--- config.mk ---
export PLATFORM = ihp-sg13g2
export DESIGN_NAME = filter_feeder
export DESIGN_NICKNAME = d
export VERILOG_FILES = /design/src/rtl/filter_pkg.sv /design/src/rtl/sample_fifo.sv /design/src/rtl/filter_feeder.sv
export SDC_FILE = /design/constraint.sdc
export NUM_CORES = 1
export LEC_CHECK = 0
export BUFFER_PORTS_ARGS = -buffer_cell sg13g2_buf_2
export CELL_PAD_IN_SITES_DETAIL_PLACEMENT = 2
export CELL_PAD_IN_SITES_GLOBAL_PLACEMENT = 2
export CORE_MARGIN = 22
export CORE_UTILIZATION = 46
export CTS_CLUSTER_SIZE = 6
export DETAILED_ROUTE_END_ITERATION = 12
export PLACE_DENSITY_LB_ADDON = 0.12
export SETUP_SLACK_MARGIN = 0.2
export SYNTH_ARGS = -nofsm -noshare
export SYNTH_HDL_FRONTEND = slang
export SYNTH_SLANG_ARGS = --single-unit
export TNS_END_PERCENT = 20
--- constraint.sdc ---
create_clock -name CLK100MHZ -period 1.85 [get_ports CLK100MHZ]
set_clock_uncertainty 0.1 [all_clocks]
set_input_delay 0.185 -clock CLK100MHZ [delete_from_list [all_inputs] [get_ports CLK100MHZ]]
set_output_delay 0.185 -clock CLK100MHZ [all_outputs]
set_load 0.02 [all_outputs]
--- src/rtl/filter_pkg.sv ---
// Shared definitions for the moving-average filter feeder: sample width,
// filter geometry and the feeder FSM state type.
package filter_pkg;

    localparam int SAMPLE_W       = 8;
    localparam int FILTER_TAPS    = 4;
    localparam int FILTER_LATENCY = 1;

    typedef enum logic {
        IDLE = 1'b0,
        RUN  = 1'b1
    } feeder_state_t;

endpackage

--- src/rtl/sample_fifo.sv ---
// Single-clock sample FIFO. Pointers carry one extra MSB so full and empty
// are told apart without a separate counter; occupancy is their difference.
// Pushes while full and pops while empty are ignored internally.
module sample_fifo #(
    parameter int DEPTH    = 16,
    parameter int SAMPLE_W = 8
) (
    input  logic                   CLK100MHZ,
    input  logic                   reset,
    input  logic                   push,
    input  logic [SAMPLE_W-1:0]    wr_data,
    input  logic                   pop,
    output logic [SAMPLE_W-1:0]    rd_data,
    output logic                   full,
    output logic                   empty,
    output logic [$clog2(DEPTH):0] level
);

    localparam int            AW      = $clog2(DEPTH);
    localparam logic [AW:0]   PTR_ONE = 1;

    logic [AW:0]          wr_ptr_q, wr_ptr_d;
    logic [AW:0]          rd_ptr_q, rd_ptr_d;
    logic                 wr_en;
    logic                 rd_en;
    logic [SAMPLE_W-1:0]  mem_q [DEPTH];

    // Status flags, gated handshakes and next pointer values.
    // NOTE: every signal gets a default at the top so no path can infer a latch.
    always_comb begin
        empty    = (wr_ptr_q == rd_ptr_q);
        full     = (wr_ptr_q[AW] != rd_ptr_q[AW]) &&
                   (wr_ptr_q[AW-1:0] == rd_ptr_q[AW-1:0]);
        level    = wr_ptr_q - rd_ptr_q;
        wr_en    = push && !full;
        rd_en    = pop && !empty;
        wr_ptr_d = wr_ptr_q;
        rd_ptr_d = rd_ptr_q;
        if (wr_en) wr_ptr_d = wr_ptr_q + PTR_ONE;
        if (rd_en) rd_ptr_d = rd_ptr_q + PTR_ONE;
        rd_data  = mem_q[rd_ptr_q[AW-1:0]];
    end

    // Pointer registers with synchronous reset.
    // NOTE: clocked state uses <= so every flop updates from pre-edge values.
    always_ff @(posedge CLK100MHZ) begin
        if (reset) begin
            wr_ptr_q <= '0;
            rd_ptr_q <= '0;
        end else begin
            wr_ptr_q <= wr_ptr_d;
            rd_ptr_q <= rd_ptr_d;
        end
    end

    // Sample storage write port.
    // NOTE: storage is not reset; the pointers alone define which entries are valid.
    always_ff @(posedge CLK100MHZ) begin
        if (wr_en) mem_q[wr_ptr_q[AW-1:0]] <= wr_data;
    end

endmodule

--- src/rtl/filter_feeder.sv ---
// Streaming driver for the 4-tap moving-average filter. Buffers incoming
// samples, issues them to the filter with a start strobe, and captures the
// filter result one cycle later as a valid-qualified output stream.
// Optional build macro FILTER_FEEDER_PRIME_EN suppresses the first three
// results of every run so only full four-sample averages are emitted.
module filter_feeder
    import filter_pkg::*;
#(
    parameter int DEPTH = 16
) (
    input  logic                       CLK100MHZ,
    input  logic                       reset,
    input  logic                       enable,
    input  logic signed [SAMPLE_W-1:0] in_data,
    input  logic                       in_valid,
    output logic                       in_ready,
    output logic signed [SAMPLE_W-1:0] flt_sample,
    output logic                       flt_start,
    input  logic signed [SAMPLE_W-1:0] flt_result,
    output logic signed [SAMPLE_W-1:0] out_data,
    output logic                       out_valid,
    output logic [$clog2(DEPTH):0]     fifo_level
);

    logic                       fifo_pop;
    logic                       fifo_full;
    logic                       fifo_empty;
    logic [SAMPLE_W-1:0]        fifo_rd_data;
    logic                       issue_ok;

    feeder_state_t              state_q, state_d;
    logic signed [SAMPLE_W-1:0] flt_sample_q, flt_sample_d;
    logic                       flt_start_q, flt_start_d;
    logic [FILTER_LATENCY-1:0]  issue_q, issue_d;
    logic signed [SAMPLE_W-1:0] out_data_q, out_data_d;
    logic                       out_valid_q, out_valid_d;
`ifdef FILTER_FEEDER_PRIME_EN
    localparam logic [1:0]      PRIME_DONE = 2'(FILTER_TAPS - 1);
    logic [1:0]                 prime_cnt_q, prime_cnt_d;
`endif

    sample_fifo #(
        .DEPTH    (DEPTH),
        .SAMPLE_W (SAMPLE_W)
    ) u_fifo (
        .CLK100MHZ (CLK100MHZ),
        .reset     (reset),
        .push      (in_valid),
        .wr_data   (in_data),
        .pop       (fifo_pop),
        .rd_data   (fifo_rd_data),
        .full      (fifo_full),
        .empty     (fifo_empty),
        .level     (fifo_level)
    );

    // Issue FSM: pop one sample per edge while data is queued and enabled.
    always_comb begin
        state_d      = state_q;
        fifo_pop     = 1'b0;
        flt_sample_d = '0;
        flt_start_d  = 1'b0;
        issue_ok     = enable && !fifo_empty;
        case (state_q)
            IDLE: begin
                if (issue_ok) state_d = RUN;
            end
            RUN: begin
                if (!issue_ok) state_d = IDLE;
            end
        endcase
        if (issue_ok) begin
            fifo_pop     = 1'b1;
            flt_sample_d = $signed(fifo_rd_data);
            flt_start_d  = 1'b1;
        end
    end

    // Result capture: the issue pipe lines the strobe up with the filter output.
    always_comb begin
        issue_d     = (issue_q << 1) | FILTER_LATENCY'(flt_start_q);
        out_data_d  = out_data_q;
        out_valid_d = 1'b0;
        if (issue_q[FILTER_LATENCY-1]) begin
            out_data_d  = flt_result;
            out_valid_d = 1'b1;
        end
`ifdef FILTER_FEEDER_PRIME_EN
        prime_cnt_d = prime_cnt_q;
        if (issue_q[FILTER_LATENCY-1]) begin
            out_valid_d = (prime_cnt_q == PRIME_DONE);
            if (prime_cnt_q != PRIME_DONE) prime_cnt_d = prime_cnt_q + 2'd1;
        end
        // A new run restarts priming; this wins over a late capture of the old run.
        if (state_q == IDLE && state_d == RUN) prime_cnt_d = '0;
`endif
    end

    // State, issue and capture registers with synchronous reset.
    always_ff @(posedge CLK100MHZ) begin
        if (reset) begin
            state_q      <= IDLE;
            flt_sample_q <= '0;
            flt_start_q  <= 1'b0;
            issue_q      <= '0;
            out_data_q   <= '0;
            out_valid_q  <= 1'b0;
`ifdef FILTER_FEEDER_PRIME_EN
            prime_cnt_q  <= '0;
`endif
        end else begin
            state_q      <= state_d;
            flt_sample_q <= flt_sample_d;
            flt_start_q  <= flt_start_d;
            issue_q      <= issue_d;
            out_data_q   <= out_data_d;
            out_valid_q  <= out_valid_d;
`ifdef FILTER_FEEDER_PRIME_EN
            prime_cnt_q  <= prime_cnt_d;
`endif
        end
    end

    assign in_ready   = !fifo_full;
    assign flt_sample = flt_sample_q;
    assign flt_start  = flt_start_q;
    assign out_data   = out_data_q;
    assign out_valid  = out_valid_q;

endmodule

== Yosys cells after proc, flatten, opt, wreduce, memory -nomap -nowiden ==
Memory sizes are Yosys's and may differ from the RTL's. A register that Yosys moved wholly into a read port is not among the register bits.
Index checks and enable logic that the tools add are counted.

* Flip-flop bits (word level): 21
* Memory bits (writable): 128
* Output and inout bits: 24
* Word-level logic and storage cells: 25
* Memories: 1

* Add/subtract/negate cells: 3
* Eq/ne operators: 3
* Muxes and demuxes: 4
* Bitwise logic cells: 1
* Reduce and logical (&&, ||, !) cells: 7

{| class="wikitable"
|+ Memory list
! memory !! words !! bits a word !! rd ports !! clocked after memory_dff !! write ports !! line !! source
|-
| u_fifo.mem_q || 16 || 8 || 1 || 1 || 1 || sample_fifo.sv:26 || <nowiki>logic [SAMPLE_W-1:0] mem_q [DEPTH];</nowiki>
|}

{| class="wikitable"
|+ Operators by type and width
! cell !! count
|-
| 5-bit by 1-bit adder with 5-bit output, second input constant || 2
|-
| 5-bit equality test || 1
|-
| 5-bit subtractor || 1
|-
| 4-bit equality test || 1
|-
| 1-bit logical AND || 4
|-
| 1-bit two-way mux || 4
|-
| 1-bit logical NOT || 2
|-
| 2-bit OR reduction || 1
|-
| 1-bit inequality test || 1
|-
| 1-bit inverter || 1
|}

== Longest topological paths before layout ==
Gate-level depths: netlist (run 1).

* Depth after elaboration: 6
* Gate-level depth with buffers: 9

== Hierarchy ==
A second synthesis (run 1) with hierarchy kept.

* Cell total of the unflattened synthesis: 536
* Area, all modules: 14,018.1 sq um

{| class="wikitable"
|+ By module, submodules not included
! module !! instances !! cells each !! area an instance (sq um)
|-
| sample_fifo || 1 || 466 || 12,548.4
|-
| filter_feeder || 1 || 70 || 1,469.7
|}

== Worst setup path before layout (run 1) ==
No wires, ideal clock.

* Path kind: flip-flop to flip-flop
* From: reg u_fifo.rd_ptr_q[0]
* To: mem u_fifo.mem_q[12][0]
* Arrival time: 1,116 ps
* Path slack: 514 ps
* Stages on the path, launching flop included: 10
* Buffers on the path: 4
* Clock period less this slack: 1,336 ps
* Cells stage by stage: dfrbpq_1 -> buf_16 -> xnor2_1 -> nand4_1 -> buf_4 -> o21ai_1 -> buf_4 -> nor4_2 -> buf_8 -> mux2_1

* Cells in the longest elaborated chain, start to end: 6

{| class="wikitable"
|+ RTL lines
! item !! line !! source
|-
| start, declared || sample_fifo.sv:23 || <nowiki>logic [AW:0] rd_ptr_q, rd_ptr_d;</nowiki>
|-
| start signal, assigned || sample_fifo.sv:52 || <nowiki>rd_ptr_q <= rd_ptr_d;</nowiki>
|-
| 4-bit equality test || sample_fifo.sv:33 || <nowiki>(wr_ptr_q[AW-1:0] == rd_ptr_q[AW-1:0]);</nowiki>
|-
| 1-bit logical AND || sample_fifo.sv:32 || <nowiki>full = (wr_ptr_q[AW] != rd_ptr_q[AW]) &&</nowiki>
|-
| 1-bit logical NOT || sample_fifo.sv:35 || <nowiki>wr_en = push && !full;</nowiki>
|-
| 1-bit logical AND || sample_fifo.sv:35 ||
|-
| 1-bit two-way mux || sample_fifo.sv:59 || <nowiki>if (wr_en) mem_q[wr_ptr_q[AW-1:0]] <= wr_data;</nowiki>
|-
| 1-bit two-way mux (implied by the code) || sample_fifo.sv:59 ||
|-
| end, declared || sample_fifo.sv:26 ||
|}

Every way passes these cells.

== Final worst setup path (run 1) ==
* From: reg u_fifo.wr_ptr_q[0]
* To: out fifo_level[3]

* Cells in the longest elaborated chain, start to end: 1

{| class="wikitable"
|+ RTL lines
! item !! line !! source
|-
| start, declared || sample_fifo.sv:22 || <nowiki>logic [AW:0] wr_ptr_q, wr_ptr_d;</nowiki>
|-
| start signal, assigned || sample_fifo.sv:51 || <nowiki>wr_ptr_q <= wr_ptr_d;</nowiki>
|-
| 5-bit subtractor || sample_fifo.sv:34 || <nowiki>level = wr_ptr_q - rd_ptr_q;</nowiki>
|-
| end, declared || filter_feeder.sv:22 || <nowiki>output logic [$clog2(DEPTH):0] fifo_level</nowiki>
|}

Every way passes these cells.

==> run metrics, run 1 <==
DRC Markers=0; failing checks=fanout limit; clock network fraction of total power=37.7%; vias in the first global route=approximately 5400; crit path time final=roughly 1800 ps; clk root buf=buf_8; CP Capture Type=output pin; Slew Limit Headroom=83.08%; first-pass iteration count of the detailed router=4; CTS clk-pin slew, worst paths=30 ps; Die H=215.8 um; net switching power=roughly 1.7 mW; initial core utilization=46.59%; # diodes=0; Routed Antenna Nets=0; Clk Latency, worst-skew pair=370 ps; Sw Ratio=17.23%; Crit Path Class=register to output pin; Final Net Count=846; I/O pin count=44; crit-path leading delay family=buffers and inverters; total power=9.872 mW; Metal4 wire len=just over 800 um; Metal3 WL=11750 um; Mapped Area=13580 sq um; Final Cell Area=17260 sq um; clk buf depth=3; Worst EP arrival=1510 ps; worst hold path type=register to register; RSZ-0062 raised after global routing=true; layout cell share with drive strength beyond 1=18.14%; outcome=finished with violations; GRT overflow=0; largest net degree at the start of global routing=17; Iter 0 DRT Violations=222; global-route wire length before repair=42870 um; Die X=215.8 um; synthesis-to-finish area growth=27.11%; register area=7699 sq um; syn avg cell area=25.72 sq um; Comb power frac=10.6%; Crit-path slowest cell=dfrbpq_2; slowest stage delay, CP=200 ps; worst-path cell chain=buf_8 -> nand2b_2 -> a221oi_1 -> nand3b_1 -> buf_1 -> xor2_1 -> buf_2; PD cells=571.9 nW/um^2; CP bufs+invs=3; fillcell total=approximately 1500; synth warn=1; Peak VDD IR=10.72 mV; Fin. Hold Viols=0; #FFs+latches synth=157; Clock Sinks=157; fmax=approximately 560 MHz; Max Slew Vio Count=0; Via density=around 6; Rows=45; TritonCTS clock tree=built; dpl hpwl=19590 um; Multi-input gate area=5153 sq um; DR WL/cell=35.20 um; worst-path fanout max=3; drt total wl=29110 um; critical path launch point type=register; Yosys cell types=31; CP Data Required Time=between 1500 and 2000 ps; FF-to-FF Start=u_fifo.wr_ptr_q[0]; GPL Wtd Cong=0.4725; worst hold start=flt_start; vias=4900; Seq/Total Area, Yosys=56.64%; pins over their fanout limit=1; Slew @ Worst Pin=424.1 ps; Buffers on Ports=43; placed inst area=14930 sq um; CTS H-tree depth=5; total CTS buffers=49; Core Region=29150 sq um; Taps Inserted=0; initial antenna violation count=0; max-cap violation count=0; Sequential Power Share=51.7%; Leak=862.0 nW; Metal2 Wirelength=approximately 17000 um; DIE AREA=46570 sq um; Int Pwr=8.170 mW; critical path startpoint=u_fifo.wr_ptr_q[0]; setup violators final=0; fin crit share=a little over nine tenths; most common cell after layout, fill and taps aside=tiehi; GRT Util Overall=8.514%; Mapped Cells=528; most frequent cells in the layout=tiehi (157), dfrbpq_1 (153), mux2_1 (129)
[power groups by stage]
stage	combinational, mW	sequential, mW	clock [mW]
final	1.05	5.10	3.72
after floorplan	0.759	5.11	0
after CTS	1.01	5.10	3.75
after global placement	0.929	5.12	0
after detailed placement	0.948	5.13	0
after global routing	1.12	5.12	3.91
[sequential cells by signal, indices dropped and copies added (netlist names)]
signal and cells:
flt_start 1, flt_sample 8, u_fifo.wr_ptr_q 5, out_data 8
u_fifo.mem_q 128, u_fifo.rd_ptr_q 5, out_valid 1, issue_q 1
[per-stage QoR]
step	std cells	setup WS (ps)	TNS [ps]	hold slack (ps)	utilization (%)
3_5_place_dp	733	5.637	0	170.0	51.22
3_3_place_gp	733	30.55	0	163.8	51.22
2_1_floorplan	684	514.4	0	190.8	-
5_1_grt	827	-57.96	-72.45	178.4	59.22
4_1_cts	816	57.18	0	171.6	58.33
6_report	827	50.01	0	176.2	59.22
[final cells by class]
| class | count | share of cell area, % |
|---|---|---|
| Clock inverter | 3 | 0.09461 |
| Timing Repair Buffer | 147 | 9.818 |
| Inverter | 8 | 0.3154 |
| Tie cell | 157 | 6.601 |
| Sequential cell | 157 | 44.60 |
| Clock buffer | 49 | 8.714 |
| Multi-Input combinational cell | 306 | 29.85 |
[what timing repair did]
item / CTS / global route
pin swaps: 8 / 8
hold endpoints to repair: 31 / 0
hold buffers: 19 / 0
setup endpoints to repair: 116 / 107
setup buffers: 12 / 11
resized for setup: 21 / 29
[synth_stat cells (all sizes together)]
| library cell | number | area share, % |
|---|---|---|
| dfrbpq | 157 | 57 |
| nor4 | 3 | 0.48 |
| mux4 | 37 | 10 |
| mux2 | 129 | 17 |
| nand2b | 10 | 0.67 |
| a21oi | 20 | 1.4 |
| and2 | 3 | 0.20 |
| a22oi | 7 | 0.56 |
| xnor2 | 11 | 1.2 |
| o21ai | 7 | 0.47 |
| or3 | 1 | 0.094 |
| xor2 | 5 | 0.53 |
| a221oi | 2 | 0.21 |
| or2 | 1 | 0.067 |
| nand3b | 1 | 0.094 |
| buf | 56 | 5.2 |
| inv | 8 | 0.36 |
| nand4 | 3 | 0.24 |
| nor2 | 23 | 1.3 |
| nand2 | 19 | 1.0 |
| nor2b | 16 | 1.1 |
| nand3 | 7 | 0.47 |
| and4 | 1 | 0.11 |
| tiehi | 1 | 0.053 |
[cell families after synthesis]
kind of cell    share of synthesized area, %
other cells                          0.05345
buf+inv                                5.519
flops                                  56.64
xor+xnor                               1.710
compound gates                         2.617
mux                                    27.62
simple gates                           5.839
[per-layer routing]
metal / vias to the layer above / share of wire (%) / global-route usage [%]
Metal1: 2493 / - / -
Metal5: - / 0.021 / 0
Metal4: 2 / 2.8 / 0.1262
Metal3: 81 / 40 / 12.53
Metal2: 2324 / 57 / 22.57
[final timing paths]
kind | to | slack [ps] | depth (start not counted)
worst max-delay path | fifo_level[3] | 50 | 7
worst min-delay path | issue_q | 180 | 1
worst max register to register | u_fifo.mem_q[9][2] | 220 | 9
worst min register to register | issue_q | 180 | 1
No activity file was read; power rests on OpenSTA's default activity.
==> run 2, diff against run 1 <==
==> constraint.sdc (replaced) <==
create_clock -name CLK100MHZ -period 1.85 [get_ports CLK100MHZ]
set_clock_uncertainty 0.1 [all_clocks]
set_input_delay 0.0925 -clock CLK100MHZ [delete_from_list [all_inputs] [get_ports CLK100MHZ]]
set_output_delay 0.0925 -clock CLK100MHZ [all_outputs]
set_load 0.02 [all_outputs]
==> run 2 against run 1 <==
Compared with the run above: clock power about the same; critical path type is now register to register; first-iteration DRC count down 13%; cell area down 0.87%; hold slack worse by 1.2 ps; largest cell class unchanged; highest routed layer is now Metal4; via count down 1.6%; the run still ends with fanout limit unresolved.
==> run metrics, run 2 (synthesis results as in run 1) <==
Slew Limit Headroom=about four fifths; Leak=864.7 nW; Sw Ratio=17.33%; Core Region=slightly below 30000 sq um; Buffers on Ports=43; Peak VDD IR=7.756 mV; setup violators final=0; total CTS buffers=49; most frequent cells in the layout=tiehi (157), dfrbpq_1 (152), mux2_1 (129); pins over their fanout limit=1; max-cap violation count=0; initial antenna violation count=0; first-pass iteration count of the detailed router=4; # diodes=0; DRC Markers=0; dpl hpwl=around 19000 um; Int Pwr=8.160 mW; clk buf depth=3; I/O pin count=44; Clock Sinks=roughly 160; GPL Wtd Cong=0.4682; CTS clk-pin slew, worst paths=30 ps; largest net degree at the start of global routing=17; CP Capture Type=register; Comb power frac=10.5%; layout cell share with drive strength beyond 1=16.36%; synthesis-to-finish area growth=26.00%; clock network fraction of total power=a little under two fifths; Worst R2R Path Depth=7; worst hold path type=register to register; Taps Inserted=0; Final Net Count=844; Slew @ Worst Pin=482.5 ps; max reg flops=approximately 130; outcome=finished with violations; Final WS setup=185.5 ps; Die X=215.8 um; vias=4823; CTS H-tree depth=5; initial core utilization=46.59%; Via density=5.846; Sequential Power Share=51.6%; Rows=45; PD cells=577.0 nW/um^2; drt total wl=between 20000 and 30000 um; DR WL/cell=between 30 and 40 um; Routed Antenna Nets=0; vias in the first global route=about 5400; global-route wire length before repair=between 40000 and 50000 um; critical path launch point type=register; RSZ-0062 raised after global routing=true; failing checks=fanout limit; most common cell after layout, fill and taps aside=tiehi; Clk Latency, worst-skew pair=370 ps; crit path time final=1664 ps; GRT Util Overall=8.251%; Fin. Hold Viols=0; worst-path fanout max=8; Die H=215.8 um; total power=slightly below 10 mW; fmax=600.8 MHz; Crit Path Class=register to register; Max Slew Vio Count=0; Iter 0 DRT Violations=194; fin crit share=89.97%; Hold Path Stages=1; net switching power=1.711 mW; Place WS=-12.57 ps; CP Data Required Time=2000 ps; clk root buf=buf_8; Worst EP arrival=1810 ps; TritonCTS clock tree=built; GRT overflow=0; DIE AREA=46570 sq um
[run 2: cell types whose count changed in the layout (fill, tap and decap cells not counted), moves of 2 or more]
cell,previous run,this run
buf_2,54,49
buf_8,50,44
buf_4,11,7
inv_2,0,2
buf_1,46,58
[run 2: worst paths after layout]
path | from | to | slack [ps]
setup / recovery | u_fifo.rd_ptr_q[4] | u_fifo.mem_q[5][5] | 190
setup reg to reg | u_fifo.rd_ptr_q[4] | u_fifo.mem_q[5][5] | 190
hold / removal | flt_start | issue_q | 170
hold reg to reg | flt_start | issue_q | 170
[run 2: power by group through the flow]
stage	logic, mW	clock network [mW]	registers [mW]
after floorplan	0.759	0	5.11
after global placement	0.931	0	5.12
after detailed placement	0.950	0	5.13
after CTS	0.993	3.76	5.09
after global routing	1.11	3.92	5.12
final	1.03	3.74	5.10
[run 2: final cells by class]
class	instances	area (sq um)
Clock buffer	49	1504
Clock inverter	3	16.33
Fill cell	1559	12040
Inverter	8	52.62
Multi-Input combinational cell	306	5144
Sequential cell	157	7700
Tie cell	157	1139
Timing Repair Buffer	145	1553
[run 2: what timing repair did]
action	4_1_cts	5_1_grt
setup buffers	3	15
resized for setup	7	30
endpoints found under the setup margin	73	109
endpoints found under the hold margin	81	0
hold buffers	20	0
pin swaps	3	8
[run 2: metal layers]
layer   wire length, um  vias to the layer above  track usage, %
Metal4              363                        0          0.2232
Metal5                0                        -               0
Metal2            16530                     2282           20.97
Metal1                -                     2488               -
Metal3            12090                       53           12.76
[run 2: through the flow]
step	hold slack (ps)	area [sq um]	TNS [ps]	util [%]	std cells
after detailed placement	175.2	14920	-12.57	51.19	735
after floorplan	98.26	14710	0	-	684
after global routing	164.4	17110	0	58.70	825
after global placement	168.5	14920	0	51.19	735
after CTS	157.2	16840	0	57.78	810
final	174.9	17110	0	58.70	825
[run 2: worst max-delay path, stage by stage (launching register included)]
cell	delay, ps
dfrbpq_1	240
xnor2_1	140
buf_1	190
nor2_2	120
inv_4	70
nand3_1	340
buf_8	200
mux2_1	150
==> run 3, diff against run 2 <==
- BUFFER_PORTS_ARGS: -buffer_cell sg13g2_buf_2 -> default
- CORE_MARGIN: 22 -> default
- CORE_UTILIZATION: 46 -> 47
- DONT_BUFFER_PORTS: default -> 1
==> run 3 against run 2 <==
Compared with the run above: the flow still finishes with violations (fanout limit); core utilization grew 0.43 points; setup slack gained 2.7 ps; clock-buffer cell count is the same; sequential power is essentially flat; die area shrank 9.8%; clock power is essentially flat; sequential share of layout area grew 1.2 points; cell count shrank 6.3%; critical path type is now register to output pin; largest power group unchanged.
==> run metrics, run 3 (synthesis results as in run 1) <==
global-route wire length before repair=around 41000 um; Die X=205.0 um; initial antenna violation count=0; initial core utilization=48.18%; RSZ-0062 raised after global routing=true; GRT Util Overall=8.857%; Finished Layout Cells=773; # diodes=0; GPL Wtd Cong=0.4473; worst hold start=in_valid; I/O pin count=44; max reg flops=approximately 130; most common cell after layout, fill and taps aside=tiehi; CP Data Required Time=1660 ps; fin crit share=89.83%; clk buf depth=3; Taps Inserted=0; critical path startpoint=u_fifo.wr_ptr_q[0]; clk root buf=buf_8; Leak=832.5 nW; Comb power frac=9.7%; clock network fraction of total power=a little under two fifths; Via density=roughly 6; pins over their fanout limit=1; net switching power=1.682 mW; layout cell share with drive strength beyond 1=11.90%; placed inst area=14410 sq um; Util after Layout=59.13%; Slew @ Worst Pin=610.5 ps; Place WS=118.2 ps; first-pass iteration count of the detailed router=4; register area=7695 sq um; Slew Limit Headroom=between 70% and 80%; worst hold path type=input pin to register; GRT overflow=0; CTS clk-pin slew, worst paths=around 30 ps; crit path time final=1662 ps; largest net degree at the start of global routing=23; total power=9.800 mW; Routed Antenna Nets=0; Multi-input gate area=5137 sq um; drt total wl=28190 um; slowest stage delay, CP=220 ps; Worst EP arrival=1470 ps; Final WS setup=between 150 and 200 ps; CP Capture Type=output pin; dpl hpwl=18200 um; setup TNS=0 ps; PD cells=588.1 nW/um^2; GR peak layer=Metal2; vias=around 4700; Fin Hold WS=49.48 ps; DIE AREA=42010 sq um; Sequential Power Share=52.2%; Peak VDD IR=9.667 mV; failing checks=fanout limit; Fin. Hold Viols=0; Final Cell Area=~17000 sq um; Metal3 usage=a little over an eighth; fillcell total=1465; Core Region=28180 sq um; setup violators final=0; Sw Ratio=roughly 17%; synthesis-to-finish area growth=22.71%; Metal2 Resource Use GR=22.64%; DRC Markers=0; Crit Path Class=register to output pin; Clk Latency, worst-skew pair=370 ps; Final Net Count=792; most frequent cells in the layout=tiehi (157), dfrbpq_1 (155), mux2_1 (129); Max Slew Vio Count=0; GR Util Metal4=less than 1%; critical path launch point type=register; worst-path cell chain=buf_4 -> buf_2 -> inv_2 -> a221oi_1 -> nand3b_1 -> buf_1 -> xor2_1; DR WL/cell=approximately 36 um; Post-Place Cells=674; outcome=finished with violations; Die H=roughly 200 um; TritonCTS clock tree=built; Crit-path slowest cell=xor2_1; Clock Sinks=157; max-cap violation count=0; Rows=44; FF-to-FF Start=u_fifo.rd_ptr_q[1]; fmax=601.8 MHz; Int Pwr=8.117 mW; Buffers on Ports=0; CTS H-tree depth=5; vias in the first global route=just over 5000; total CTS buffers=49; worst-path fanout max=8; Iter 0 DRT Violations=246
run 3: critical path: cells and delay by family, from the launching register on:
family / cells / cell delay (ps)
AND/OR/NAND/NOR: 1 / 140
buffers and inverters: 4 / 390
XOR/XNOR: 1 / 220
flip-flops: 1 / 190
AO/OA/AOI/OAI: 1 / 160
run 3: layer usage:
layer	vias up	routed length (um)
Metal4	6	655
Metal5	-	10
Metal1	2385	-
Metal2	2253	15550
Metal3	96	11980
run 3: worst paths after layout:
kind / slack [ps] / cells past startpoint / to
max: 190 / 7 / fifo_level[3]
min: 50 / 4 / u_fifo.mem_q[5][2]
max reg2reg: 190 / 8 / u_fifo.mem_q[9][6]
min reg2reg: 220 / 1 / u_fifo.mem_q[4][2]
run 3: repair_timing:
action | CTS | global route
resized for setup | 15 | 20
hold buffers | 19 | 0
setup endpoints to repair | 80 | 107
hold endpoints to repair | 152 | 0
setup buffers | 3 | 6
pin swaps | 5 | 8
run 3: area by class of cell:
| cell class | instances | share of cell area (%) |
|---|---|---|
| multi-input cells | 306 | 30.83 |
| repair buffers | 93 | 6.729 |
| clock buffers | 49 | 9.027 |
| clock inverters | 3 | 0.09800 |
| tie cells | 157 | 6.838 |
| flip-flops and latches | 157 | 46.18 |
| inverters | 8 | 0.3049 |
run 3: power by group through the flow:
stage / Combinational [mW] / Clock, mW / Sequential (mW)
after floorplan: 0.759 / 0 / 5.11
after global placement: 0.816 / 0 / 5.14
after detailed placement: 0.834 / 0 / 5.15
after CTS: 0.916 / 3.76 / 5.11
after global routing: 1.02 / 3.93 / 5.13
final: 0.953 / 3.73 / 5.11
